**config.mk**
```make
export PLATFORM = ihp-sg13g2
export DESIGN_NAME = hms_time_counter
export DESIGN_NICKNAME = d
export VERILOG_FILES = /design/src/rtl/hms_time_counter.sv
export SDC_FILE = /design/constraint.sdc
export NUM_CORES = 1
export LEC_CHECK = 0
export ABC_AREA = 0
export BUFFER_PORTS_ARGS = -buffer_cell sg13g2_buf_2
export CORE_AREA = 22 22 209 212
export DETAILED_ROUTE_END_ITERATION = 10
export DIE_AREA = 0 0 231 234
export MAX_ROUTING_LAYER = Metal4
export SLEW_MARGIN = 40
export SYNTH_ARGS = -nofsm -noshare
export SYNTH_HDL_FRONTEND = slang
export SYNTH_SLANG_ARGS = --single-unit
```
**constraint.sdc**
```tcl
create_clock -name i_clk -period 2.8 [get_ports i_clk]
set_input_delay 0.42 -clock i_clk [delete_from_list [all_inputs] [get_ports i_clk]]
set_output_delay 0.42 -clock i_clk [all_outputs]
set_load 0.005 [all_outputs]
```
**src/rtl/hms_time_counter.sv**
```systemverilog
// BCD 24 h time-of-day core: 1 s prescaler, HH:MM:SS BCD counters with per-field
// set/adjust from six active-low debounced keys, including hold-to-repeat.
module hms_time_counter #(
  parameter int TICK_DIV   = 50000000,
  parameter int REPEAT_DLY = 25000000,
  parameter int REPEAT_PER = 5000000
) (
  input  logic       i_clk,
  input  logic       i_rst_n,
  input  logic [5:0] i_key_state,
  input  logic       i_run,
  output logic [7:0] o_hh_bcd,
  output logic [7:0] o_mm_bcd,
  output logic [7:0] o_ss_bcd,
  output logic       o_sec_tick,
  output logic       o_day_wrap,
  output logic       o_adj_active
);

  localparam int PW      = $clog2(TICK_DIV);
  localparam int REP_MAX = (REPEAT_DLY > REPEAT_PER) ? REPEAT_DLY : REPEAT_PER;
  localparam int RW      = $clog2(REP_MAX + 1);

  localparam logic [PW-1:0] PRE_LAST = PW'(TICK_DIV - 1);
  localparam logic [PW-1:0] PRE_ONE  = PW'(1);
  localparam logic [RW-1:0] DLY_C    = RW'(REPEAT_DLY);
  localparam logic [RW-1:0] PER_C    = RW'(REPEAT_PER);
  localparam logic [RW-1:0] REP_ONE  = RW'(1);

  function automatic logic [7:0] bcd_inc(input logic [7:0] v, input logic [7:0] top);
    logic [7:0] r;
    if (v == top)              r = 8'h00;
    else if (v[3:0] == 4'd9)   r = {v[7:4] + 4'd1, 4'd0};
    else                       r = {v[7:4], v[3:0] + 4'd1};
    return r;
  endfunction

  function automatic logic [7:0] bcd_dec(input logic [7:0] v, input logic [7:0] top);
    logic [7:0] r;
    if (v == 8'h00)            r = top;
    else if (v[3:0] == 4'd0)   r = {v[7:4] - 4'd1, 4'd9};
    else                       r = {v[7:4], v[3:0] - 4'd1};
    return r;
  endfunction

  function automatic logic [7:0] bcd_adj(input logic [7:0] v, input logic [7:0] top,
                                         input logic up, input logic dn);
    logic [7:0] r;
    if (up && !dn)      r = bcd_inc(v, top);
    else if (dn && !up) r = bcd_dec(v, top);
    else                r = v;
    return r;
  endfunction

  logic [5:0]    key_prev;
  logic [5:0]    key_armed;
  logic [5:0]    held_prev;
  logic [RW-1:0] rep_cnt;
  logic          rep_ph;
  logic [PW-1:0] pre;

  logic [5:0] held;
  logic [5:0] press;
  logic [5:0] step;
  logic       held_chg;
  logic       one_held;
  logic       rep_fire;
  logic       adj_any;
  logic       pre_wrap;
  logic       tick;
  logic [7:0] hh_n, mm_n, ss_n;
  logic       wrap_n;

  // A key only becomes armed once it has been seen released, so a key held
  // through reset release neither presses nor auto-repeats.
  assign held     = ~i_key_state & key_armed;
  assign press    = key_prev & ~i_key_state & key_armed;
  assign held_chg = (held != held_prev);
  assign one_held = (held != 6'd0) && ((held & (held - 6'd1)) == 6'd0);
  assign rep_fire = one_held && !held_chg && (rep_cnt == (rep_ph ? PER_C : DLY_C));
  assign step     = press | (rep_fire ? held : 6'd0);
  assign adj_any  = |step;
  assign pre_wrap = (pre == PRE_LAST);
  assign tick     = i_run && pre_wrap && !adj_any;

  always_comb begin
    hh_n   = o_hh_bcd;
    mm_n   = o_mm_bcd;
    ss_n   = o_ss_bcd;
    wrap_n = 1'b0;
    if (tick) begin
      ss_n = bcd_inc(o_ss_bcd, 8'h59);
      if (o_ss_bcd == 8'h59) begin
        mm_n = bcd_inc(o_mm_bcd, 8'h59);
        if (o_mm_bcd == 8'h59) begin
          hh_n = bcd_inc(o_hh_bcd, 8'h23);
          wrap_n = (o_hh_bcd == 8'h23);
        end
      end
    end else begin
      ss_n = bcd_adj(o_ss_bcd, 8'h59, step[1], step[0]);
      mm_n = bcd_adj(o_mm_bcd, 8'h59, step[3], step[2]);
      hh_n = bcd_adj(o_hh_bcd, 8'h23, step[5], step[4]);
    end
  end

  always_ff @(posedge i_clk or negedge i_rst_n) begin
    if (!i_rst_n) begin
      o_hh_bcd     <= 8'h00;
      o_mm_bcd     <= 8'h00;
      o_ss_bcd     <= 8'h00;
      o_sec_tick   <= 1'b0;
      o_day_wrap   <= 1'b0;
      o_adj_active <= 1'b0;
      pre          <= '0;
      key_prev     <= 6'h3f;
      key_armed    <= 6'h00;
      held_prev    <= 6'h00;
      rep_cnt      <= '0;
      rep_ph       <= 1'b0;
    end else begin
      o_hh_bcd     <= hh_n;
      o_mm_bcd     <= mm_n;
      o_ss_bcd     <= ss_n;
      o_sec_tick   <= tick;
      o_day_wrap   <= wrap_n;
      o_adj_active <= ~&i_key_state;
      key_prev     <= i_key_state;
      key_armed    <= key_armed | i_key_state;
      held_prev    <= held;

      if (!i_run || adj_any || pre_wrap) pre <= '0;
      else                               pre <= pre + PRE_ONE;

      // rep_ph: 0 = waiting out the initial hold delay, 1 = repeating.
      if (held_chg) begin
        rep_cnt <= one_held ? REP_ONE : '0;
        rep_ph  <= 1'b0;
      end else if (!one_held) begin
        rep_cnt <= '0;
        rep_ph  <= 1'b0;
      end else if (rep_fire) begin
        rep_cnt <= REP_ONE;
        rep_ph  <= 1'b1;
      end else begin
        rep_cnt <= rep_cnt + REP_ONE;
      end
    end
  end

endmodule

```
==> results of run 1 <==
[metal layers]
| metal | vias to the layer above | wire length (µm) | GRT usage (%) |
|---|---|---|---|
| Metal1 | 2400 | - | - |
| Metal2 | 1996 | 9730 | 11.3 |
| Metal3 | 87 | 7320 | 6.72 |
| Metal4 | 0 | 416 | 0.229 |
| Metal5 | - | 0 | - |
[final cells by class]
| cell class | instances | share of cell area [%] |
|---|---|---|
| multi-input cells | 464 | 42.5 |
| clock inverters | 15 | 0.723 |
| clock buffers | 17 | 6.64 |
| repair buffers | 81 | 5.80 |
| flip-flops and latches | 97 | 42.1 |
| inverters | 44 | 2.23 |
[how the worst max path moves through the flow]
stage | startpoint | to
4_1_cts | rep_cnt[11] | o_hh_bcd[6]
2_1_floorplan | i_key_state[1] | o_hh_bcd[7]
6_report | rep_cnt[11] | o_hh_bcd[6]
5_1_grt | rep_cnt[11] | o_hh_bcd[6]
3_5_place_dp | i_key_state[0] | o_hh_bcd[7]
3_3_place_gp | i_key_state[0] | o_hh_bcd[7]
[kinds of logic (layout without fill, tap and decap cells)]
family,count (synthesis),after routing,synth area share (%)
AOI/OAI and AO/OA,90,90,9.00
xor gates and xnor gates,67,67,9.43
buffers and inverters,97,157,7.37
DFF,97,97,46.1
muxes,9,9,1.58
and+or+nand+nor,298,298,26.5
[worst max-delay path: cells and delay by family (launching register included)]
family,cells,cell delay [ps]
flip-flops,1,230
AO/OA/AOI/OAI,3,630
buffers and inverters,1,200
AND/OR/NAND/NOR,7,1190
[placed cells by master (no fill, tap or decap), drive strengths merged]
| cell | count |
|---|---|
| buf | 98 |
| dfrbpq | 97 |
| nor2 | 81 |
| inv | 59 |
| nand2 | 42 |
| xnor2 | 40 |
| o21ai | 39 |
| nand3 | 34 |
| xor2 | 27 |
| nor4 | 26 |
| nor3 | 21 |
| a21oi | 21 |
| and2 | 19 |
| nand4 | 16 |
| nor2b | 14 |
| a21o | 12 |
| nand2b | 12 |
| a22oi | 11 |
| or2 | 11 |
| mux2 | 9 |
| a221oi | 7 |
| and4 | 6 |
| and3 | 6 |
| or4 | 4 |
| nand3b | 4 |
| or3 | 2 |
[through the flow]
step / util (%) / area [µm²]
after floorplan: - / 10300
after global placement: 29.6 / 10500
after detailed placement: 29.6 / 10500
after CTS: 32.0 / 11300
after global routing: 32.0 / 11300
final: 32.0 / 11300
[flip-flops by register name (all words and copies together) (netlist names), 6 cells and up]
| name | cells |
|---|---|
| held_prev | 6 |
| key_armed | 6 |
| key_prev | 6 |
| o_hh_bcd | 8 |
| o_mm_bcd | 8 |
| o_ss_bcd | 8 |
| pre | 26 |
| rep_cnt | 25 |
[power groups by stage]
stage / clock network, µW / registers (µW) / logic, µW
6_report: 1310 / 2200 / 769
5_1_grt: 1380 / 2230 / 874
4_1_cts: 1330 / 2210 / 787
3_5_place_dp: 0 / 2220 / 783
3_3_place_gp: 0 / 2220 / 782
2_1_floorplan: 0 / 2150 / 585
==> flow_summary.rst, run 1 <==
.. list-table::
   :header-rows: 1

   * - Metric
     - Value
   * - Fraction of power consumed by sequential logic
     - 51.5%
   * - Crit Path Category
     - flip-flop to flip-flop
   * - Share of power burned in combinational logic
     - about 18%
   * - Highest fanout seen on the critical path
     - 8
   * - Number of remaining DRC errors
     - 0
   * - Outcome
     - finished with violations
   * - Die ar.
     - between 0.05 and 0.06 mm²
   * - Violations in the final reports
     - fanout limit
   * - Tapcells inserted
     - 0
   * - Number of antenna violations at the first check in global routing
     - 0
   * - Die width
     - about 230 µm
   * - CP Data Required Time
     - slightly below 3000 ps
   * - Via count of the routed design
     - 4483
   * - All-layer global routing usage
     - just over 6%
   * - Top-area cell type share of the netlist area
     - between 40% and 50%
   * - Vias/cell
     - about 6.2
   * - Library cell contributing the largest single delay on the critical path
     - sg13g2_nand4_1
   * - Areal power density over the cells
     - 379 mW/mm²
   * - Cell chain of the critical path
     - nand2b_1, nor4_1, nand4_1, nor4_1, a22oi_1, and4_1, a22oi_1, buf_1, and2_1, nor2_1, a221oi_1
   * - Iteration-0 DRC count of the detailed router
     - 199
   * - Type of the most critical hold path
     - primary input to flip-flop
   * - Total power
     - about 4300 µW
   * - Resize count post-CTS
     - 0
   * - Startpoint kind of the worst setup timing path
     - flip-flop
   * - Crit path largest cell delay
     - 360 ps
   * - Most frequent cells after synthesis
     - sg13g2_dfrbpq_1 (97), sg13g2_nor2_1 (81), sg13g2_inv_1 (41), sg13g2_nand2_1 (41), sg13g2_xnor2_1 (40)
   * - Synth warnings
     - 1
   * - Count of port buffers added during placement
     - 35
   * - Area taken by multi-input logic gates
     - approximately 0.0048 mm²
   * - Net switching power
     - around 990 µW
   * - HPWL after detailed placement
     - ~13000 µm
   * - Fraction of final layout cells sized beyond drive strength 1
     - 10.4%
   * - Top cells by area in the synthesized netlist
     - sg13g2_dfrbpq_1 (46%), sg13g2_nor2_1 (5.7%), sg13g2_xnor2_1 (5.6%)
   * - Detailed Routing Iterations Pass 1
     - 4
   * - Int Pwr
     - 3290 µW
   * - Non-filler instance count after layout
     - slightly above 700
   * - Setup clock skew after layout
     - 4.50 ps
   * - Via count of the first global-routing pass
     - roughly 4500
   * - Pre-CTS worst setup slack
     - 199 ps
   * - Number of H-tree branching levels
     - 4
   * - Arrival time reported for the critical path endpoint
     - 2560 ps
   * - Initial core utilization
     - 29.2%
   * - Maximum vdd ir drop
     - 6.48 mV
   * - Number of max-fanout violations in the final report
     - 1
   * - Final-stage net count
     - approximately 710
   * - Switching share of power
     - 23.1%
   * - Syn Area/Cell
     - 15.7 µm²
   * - Dominant register cell in the synthesized netlist
     - sg13g2_dfrbpq_1
   * - Final number of max-transition violations
     - 0
   * - Cell type contributing the most total cell area after synthesis
     - sg13g2_dfrbpq_1
   * - Post-CTS setup-driven buffer insertion count
     - 0
   * - Leftover overflow at the end of global routing
     - 0
   * - Core Rows
     - 50
   * - Post-Synthesis Cells
     - about 660
   * - Later-pin clock latency in the skew report
     - around 300 ps
   * - Worst-case register-to-register setup slack
     - approximately 400 ps
   * - Pin count of the biggest net entering global routing
     - 17
   * - Max capacitance violation total
     - 0
   * - Top Ports
     - 36
   * - Final WL
     - 17500 µm
   * - Normalized max-slew margin
     - between 80% and 90%
   * - Setup repair after global routing missed its margin
     - false
   * - Hold endpoint
     - key_prev[1]
   * - Hold Path Stages
     - 2
   * - Number of setup violations in the final report
     - 0
   * - Flop and latch count out of synthesis
     - 97
   * - Storage element area
     - 0.00475 mm²
   * - Mapped Nets
     - 667
   * - Hold_buf cts
     - 0
   * - Worst Setup Slack, final
     - 402 ps
   * - Max Root-Sink Buffers
     - 2
   * - Final count of hold timing violations
     - 0
   * - Number of unique standard cell types used by synthesis
     - 38
   * - Count of nets left with antenna violations after detail routing
     - 0
   * - Inserted Clock Buffers
     - 17
   * - RR Endpoint
     - o_hh_bcd[6]
   * - Clock tree from TritonCTS
     - built
   * - Highest clock rate
     - 417 MHz
   * - Placeable core region
     - between 0.03 and 0.04 mm²
   * - Depth of the worst register-to-register path
     - 11
   * - Launching point of the worst reg2reg path
     - rep_cnt[11]
   * - Count of fill cells added during filler insertion
     - between 2000 and 2500
   * - Final worst-path cycle share
     - around 86%
   * - Netlist area before placement
     - between 0.01 and 0.015 mm²
   * - Sequential fraction of the synthesis area
     - 46.1%
   * - Clock network fraction of total power
     - 30.5%
   * - Post-route worst hold slack
     - 248 ps
   * - Wire length of the first global-routing pass
     - roughly 28000 µm
   * - Clock input transition at the sequential cells of the worst setup and hold paths
     - 30 ps
   * - Hold wc startpoint
     - i_key_state[1]
   * - Area growth from synthesis to final layout
     - 9.48%
   * - Worst slew pin tran
     - approximately 380 ps
   * - DP Cell Count
     - approximately 700
   * - Element type at the critical path end
     - flip-flop
   * - Clock net sink count
     - between 90 and 100
   * - Height of the die
     - ~230 µm
   * - Dominant cell by count in the synthesized netlist
     - sg13g2_dfrbpq_1
   * - Routability congestion estimate
     - 0.582
   * - N_diodes
     - 0
   * - Clock root buffer
     - sg13g2_buf_8
   * - WL/cell
     - between 20 and 25 µm
   * - Period minus WS final
     - 2400 ps
   * - Total Neg Setup Slack
     - 0 ps
   * - Static Leakage
     - 1.55 µW
(Power assumes the default switching activity.)
==> inputs of run 2 (changes only) <==
Settings changed: CORE_AREA 22 22 209 212 to 22 22 186 189, DIE_AREA 0 0 231 234 to 0 0 208 211.
==> run 2 against run 1 <==
The run still ends with fanout limit unresolved. Count of clock-buffer cells in the layout unchanged. Power up 0.18%. Clock power is essentially flat. Non-clock buffer count grew 1.
==> flow_summary.rst, run 2 (synthesized netlist as in run 1, its figures left out) <==
.. list-table::
   :header-rows: 1

   * - Metric
     - Value
   * - Wire length of the first global-routing pass
     - 28600 µm (was 27900 µm)
   * - Areal power density over the cells
     - 379 mW/mm² (about the same)
   * - Final worst-path cycle share
     - 90.0% (was 85.7%)
   * - Worst Setup Slack, final
     - 281 ps (was 402 ps)
   * - Highest fanout seen on the critical path
     - 8 (unchanged)
   * - Final count of hold timing violations
     - 0 (unchanged)
   * - Violations in the final reports
     - fanout limit (unchanged)
   * - Setup clock skew after layout
     - 10.3 ps (was 4.50 ps)
   * - Highest clock rate
     - 397 MHz (was 417 MHz)
   * - Period minus WS final
     - 2520 ps (was 2400 ps)
   * - Most common library cell in the layout ignoring fill and taps
     - sg13g2_dfrbpq_1 (unchanged)
   * - Type of the most critical hold path
     - primary input to flip-flop (unchanged)
   * - Later-pin clock latency in the skew report
     - 310 ps (was 300 ps)
   * - Area growth from synthesis to final layout
     - 9.64% (was 9.48%)
   * - WL/cell
     - 24.4 µm (was 24.3 µm)
   * - Top Ports
     - 36 (unchanged)
   * - Crit Path Category
     - flip-flop to flip-flop (unchanged)
   * - Count of port buffers added during placement
     - 35 (unchanged)
   * - Leftover overflow at the end of global routing
     - 0 (unchanged)
   * - Initial core utilization
     - 37.9% (was 29.2%)
   * - Tapcells inserted
     - 0 (unchanged)
   * - Static Leakage
     - 1.05 µW (was 1.55 µW)
   * - Fraction of final layout cells sized beyond drive strength 1
     - 10.7% (was 10.4%)
   * - Max Root-Sink Buffers
     - 2 (unchanged)
   * - Max capacitance violation total
     - 0 (unchanged)
   * - Routability congestion estimate
     - 0.579 (was 0.582)
   * - Worst slew pin tran
     - 396 ps (was 381 ps)
   * - Number of remaining DRC errors
     - 0 (unchanged)
   * - Final design utilization
     - 41.5% (was 32.0%)
   * - Final-stage net count
     - 715 (was 714)
   * - Die width
     - 208 µm (was 231 µm)
   * - Detailed Routing Iterations Pass 1
     - 4 (unchanged)
   * - Area taken by multi-input logic gates
     - 0.00480 mm² (unchanged)
   * - Number of max-fanout violations in the final report
     - 1 (unchanged)
   * - Count of fill cells added during filler insertion
     - 1687 (was 2331)
   * - Element type at the critical path end
     - flip-flop (unchanged)
   * - N_diodes
     - 0 (unchanged)
   * - Height of the die
     - 211 µm (was 234 µm)
   * - Storage element area
     - 0.00475 mm² (unchanged)
   * - Most frequent cells in the layout
     - sg13g2_dfrbpq_1 (97), sg13g2_nor2_1 (81), sg13g2_inv_1 (56) (unchanged)
   * - Startpoint kind of the worst setup timing path
     - flip-flop (unchanged)
   * - Inserted Clock Buffers
     - 17 (unchanged)
   * - Largest registers in the final layout
     - pre x26, rep_cnt x25 (unchanged)
   * - Flip-flop count of the largest register, all copies and words added
     - 26 (unchanged)
   * - Setup repair after global routing missed its margin
     - false (unchanged)
   * - Core Rows
     - 44 (was 50)
   * - HPWL after detailed placement
     - 13500 µm (was 13400 µm)
   * - Outcome
     - finished with violations (unchanged)
   * - Total Neg Setup Slack
     - 0 ps (unchanged)
   * - Clock input transition at the sequential cells of the worst setup and hold paths
     - 30 ps (about the same)
   * - Iteration-0 DRC count of the detailed router
     - 243 (was 199)
   * - Count of nets left with antenna violations after detail routing
     - 0 (unchanged)
   * - Number of antenna violations at the first check in global routing
     - 0 (unchanged)
   * - Maximum vdd ir drop
     - 7.06 mV (was 6.48 mV)
   * - Normalized max-slew margin
     - 84.2% (was 84.8%)
   * - Final number of max-transition violations
     - 0 (unchanged)
   * - Clock tree from TritonCTS
     - built (unchanged)
   * - Number of setup violations in the final report
     - 0 (unchanged)
   * - Via count of the routed design
     - 4632 (was 4483)
   * - Placeable core region
     - 0.0272 mm² (was 0.0353 mm²)
   * - Final WL
     - 17500 µm (about the same)
   * - Number of H-tree branching levels
     - 4 (unchanged)
   * - Pre-CTS worst setup slack
     - 61.5 ps (was 199 ps)
   * - Via count of the first global-routing pass
     - 4693 (was 4519)
   * - Clock net sink count
     - 97 (unchanged)
   * - Arrival time reported for the critical path endpoint
     - 2690 ps (was 2560 ps)
   * - Clock root buffer
     - sg13g2_buf_8 (unchanged)
   * - Die ar.
     - 0.0439 mm² (was 0.0541 mm²)
   * - Post-DP Area
     - 0.0104 mm² (was 0.0105 mm²)
   * - Vias/cell
     - 6.44 (was 6.24)
   * - All-layer global routing usage
     - 7.63% (was 6.13%)
   * - Cell area after layout
     - 0.0113 mm² (about the same)
   * - CP Data Required Time
     - 2970 ps (was 2960 ps)
   * - Most flop-heavy register
     - pre (unchanged)
   * - Pin count of the biggest net entering global routing
     - 17 (unchanged)
[run 2: cell types whose count changed in the layout (fill, tap and decap cells not counted), sizes merged]
cell,before,now
buf,98,99
[run 2: layout make-up]
class                      instances  share of cell area (%)
multi-input combinational        464                    42.5
timing repair buffer              82                    5.94
clock inverter                    15                   0.722
sequential                        97                    42.0
inverter                          44                    2.23
clock buffer                      17                    6.63
[run 2: path summary, 6_finish.rpt]
path / from / to / slack (ps) / cells after the start
setup reg to reg: key_armed[0] / o_hh_bcd[1] / 280 / 11
hold reg to reg: key_armed[0] / key_armed[0] / 300 / 1
min in group asynchronous: i_rst_n / key_armed[4] / 370 / 1
max in group asynchronous: i_rst_n / o_hh_bcd[5] / 1720 / 4
hold / removal: i_key_state[1] / key_prev[1] / 250 / 2
setup / recovery: key_armed[0] / o_hh_bcd[1] / 280 / 11
[run 2: worst max-delay path, cell delays in order (launching register included)]
cell             delay (ps)
sg13g2_dfrbpq_1         180
sg13g2_nor2b_2          200
sg13g2_xnor2_1          130
sg13g2_nand4_1          340
sg13g2_nor4_1           240
sg13g2_a22oi_1          200
sg13g2_and4_1           220
sg13g2_a22oi_1          350
sg13g2_buf_2            210
sg13g2_nand3b_1          90
sg13g2_a21o_1           130
sg13g2_o21ai_1           70
[run 2: routing by layer]
metal | global-route usage [%] | vias up | routed length (µm)
Metal1 | - | 2399 | -
Metal2 | 13.9 | 2107 | 9380
Metal3 | 8.67 | 126 | 7470
Metal4 | 0.0900 | 0 | 670
Metal5 | - | - | 0
[run 2: through the flow]
stage / std cells / hold slack [ps] / total power [µW]
after floorplan: 658 / 279 / 2730
after global placement: 684 / 290 / 2970
after detailed placement: 684 / 295 / 3000
after CTS: 716 / 227 / 4320
after global routing: 719 / 218 / 4480
final: 719 / 252 / 4290
[run 2: timing repair]
item                                    CTS  global route
gates resized for setup                   0             0
hold buffers                              0             0
setup buffers                             0             3
endpoints found under the setup margin    0             1
[run 2: report_power, final]
part / internal, µW / switching, µW
registers: 2070 / 126
logic: 342 / 439
clock network: 872 / 433
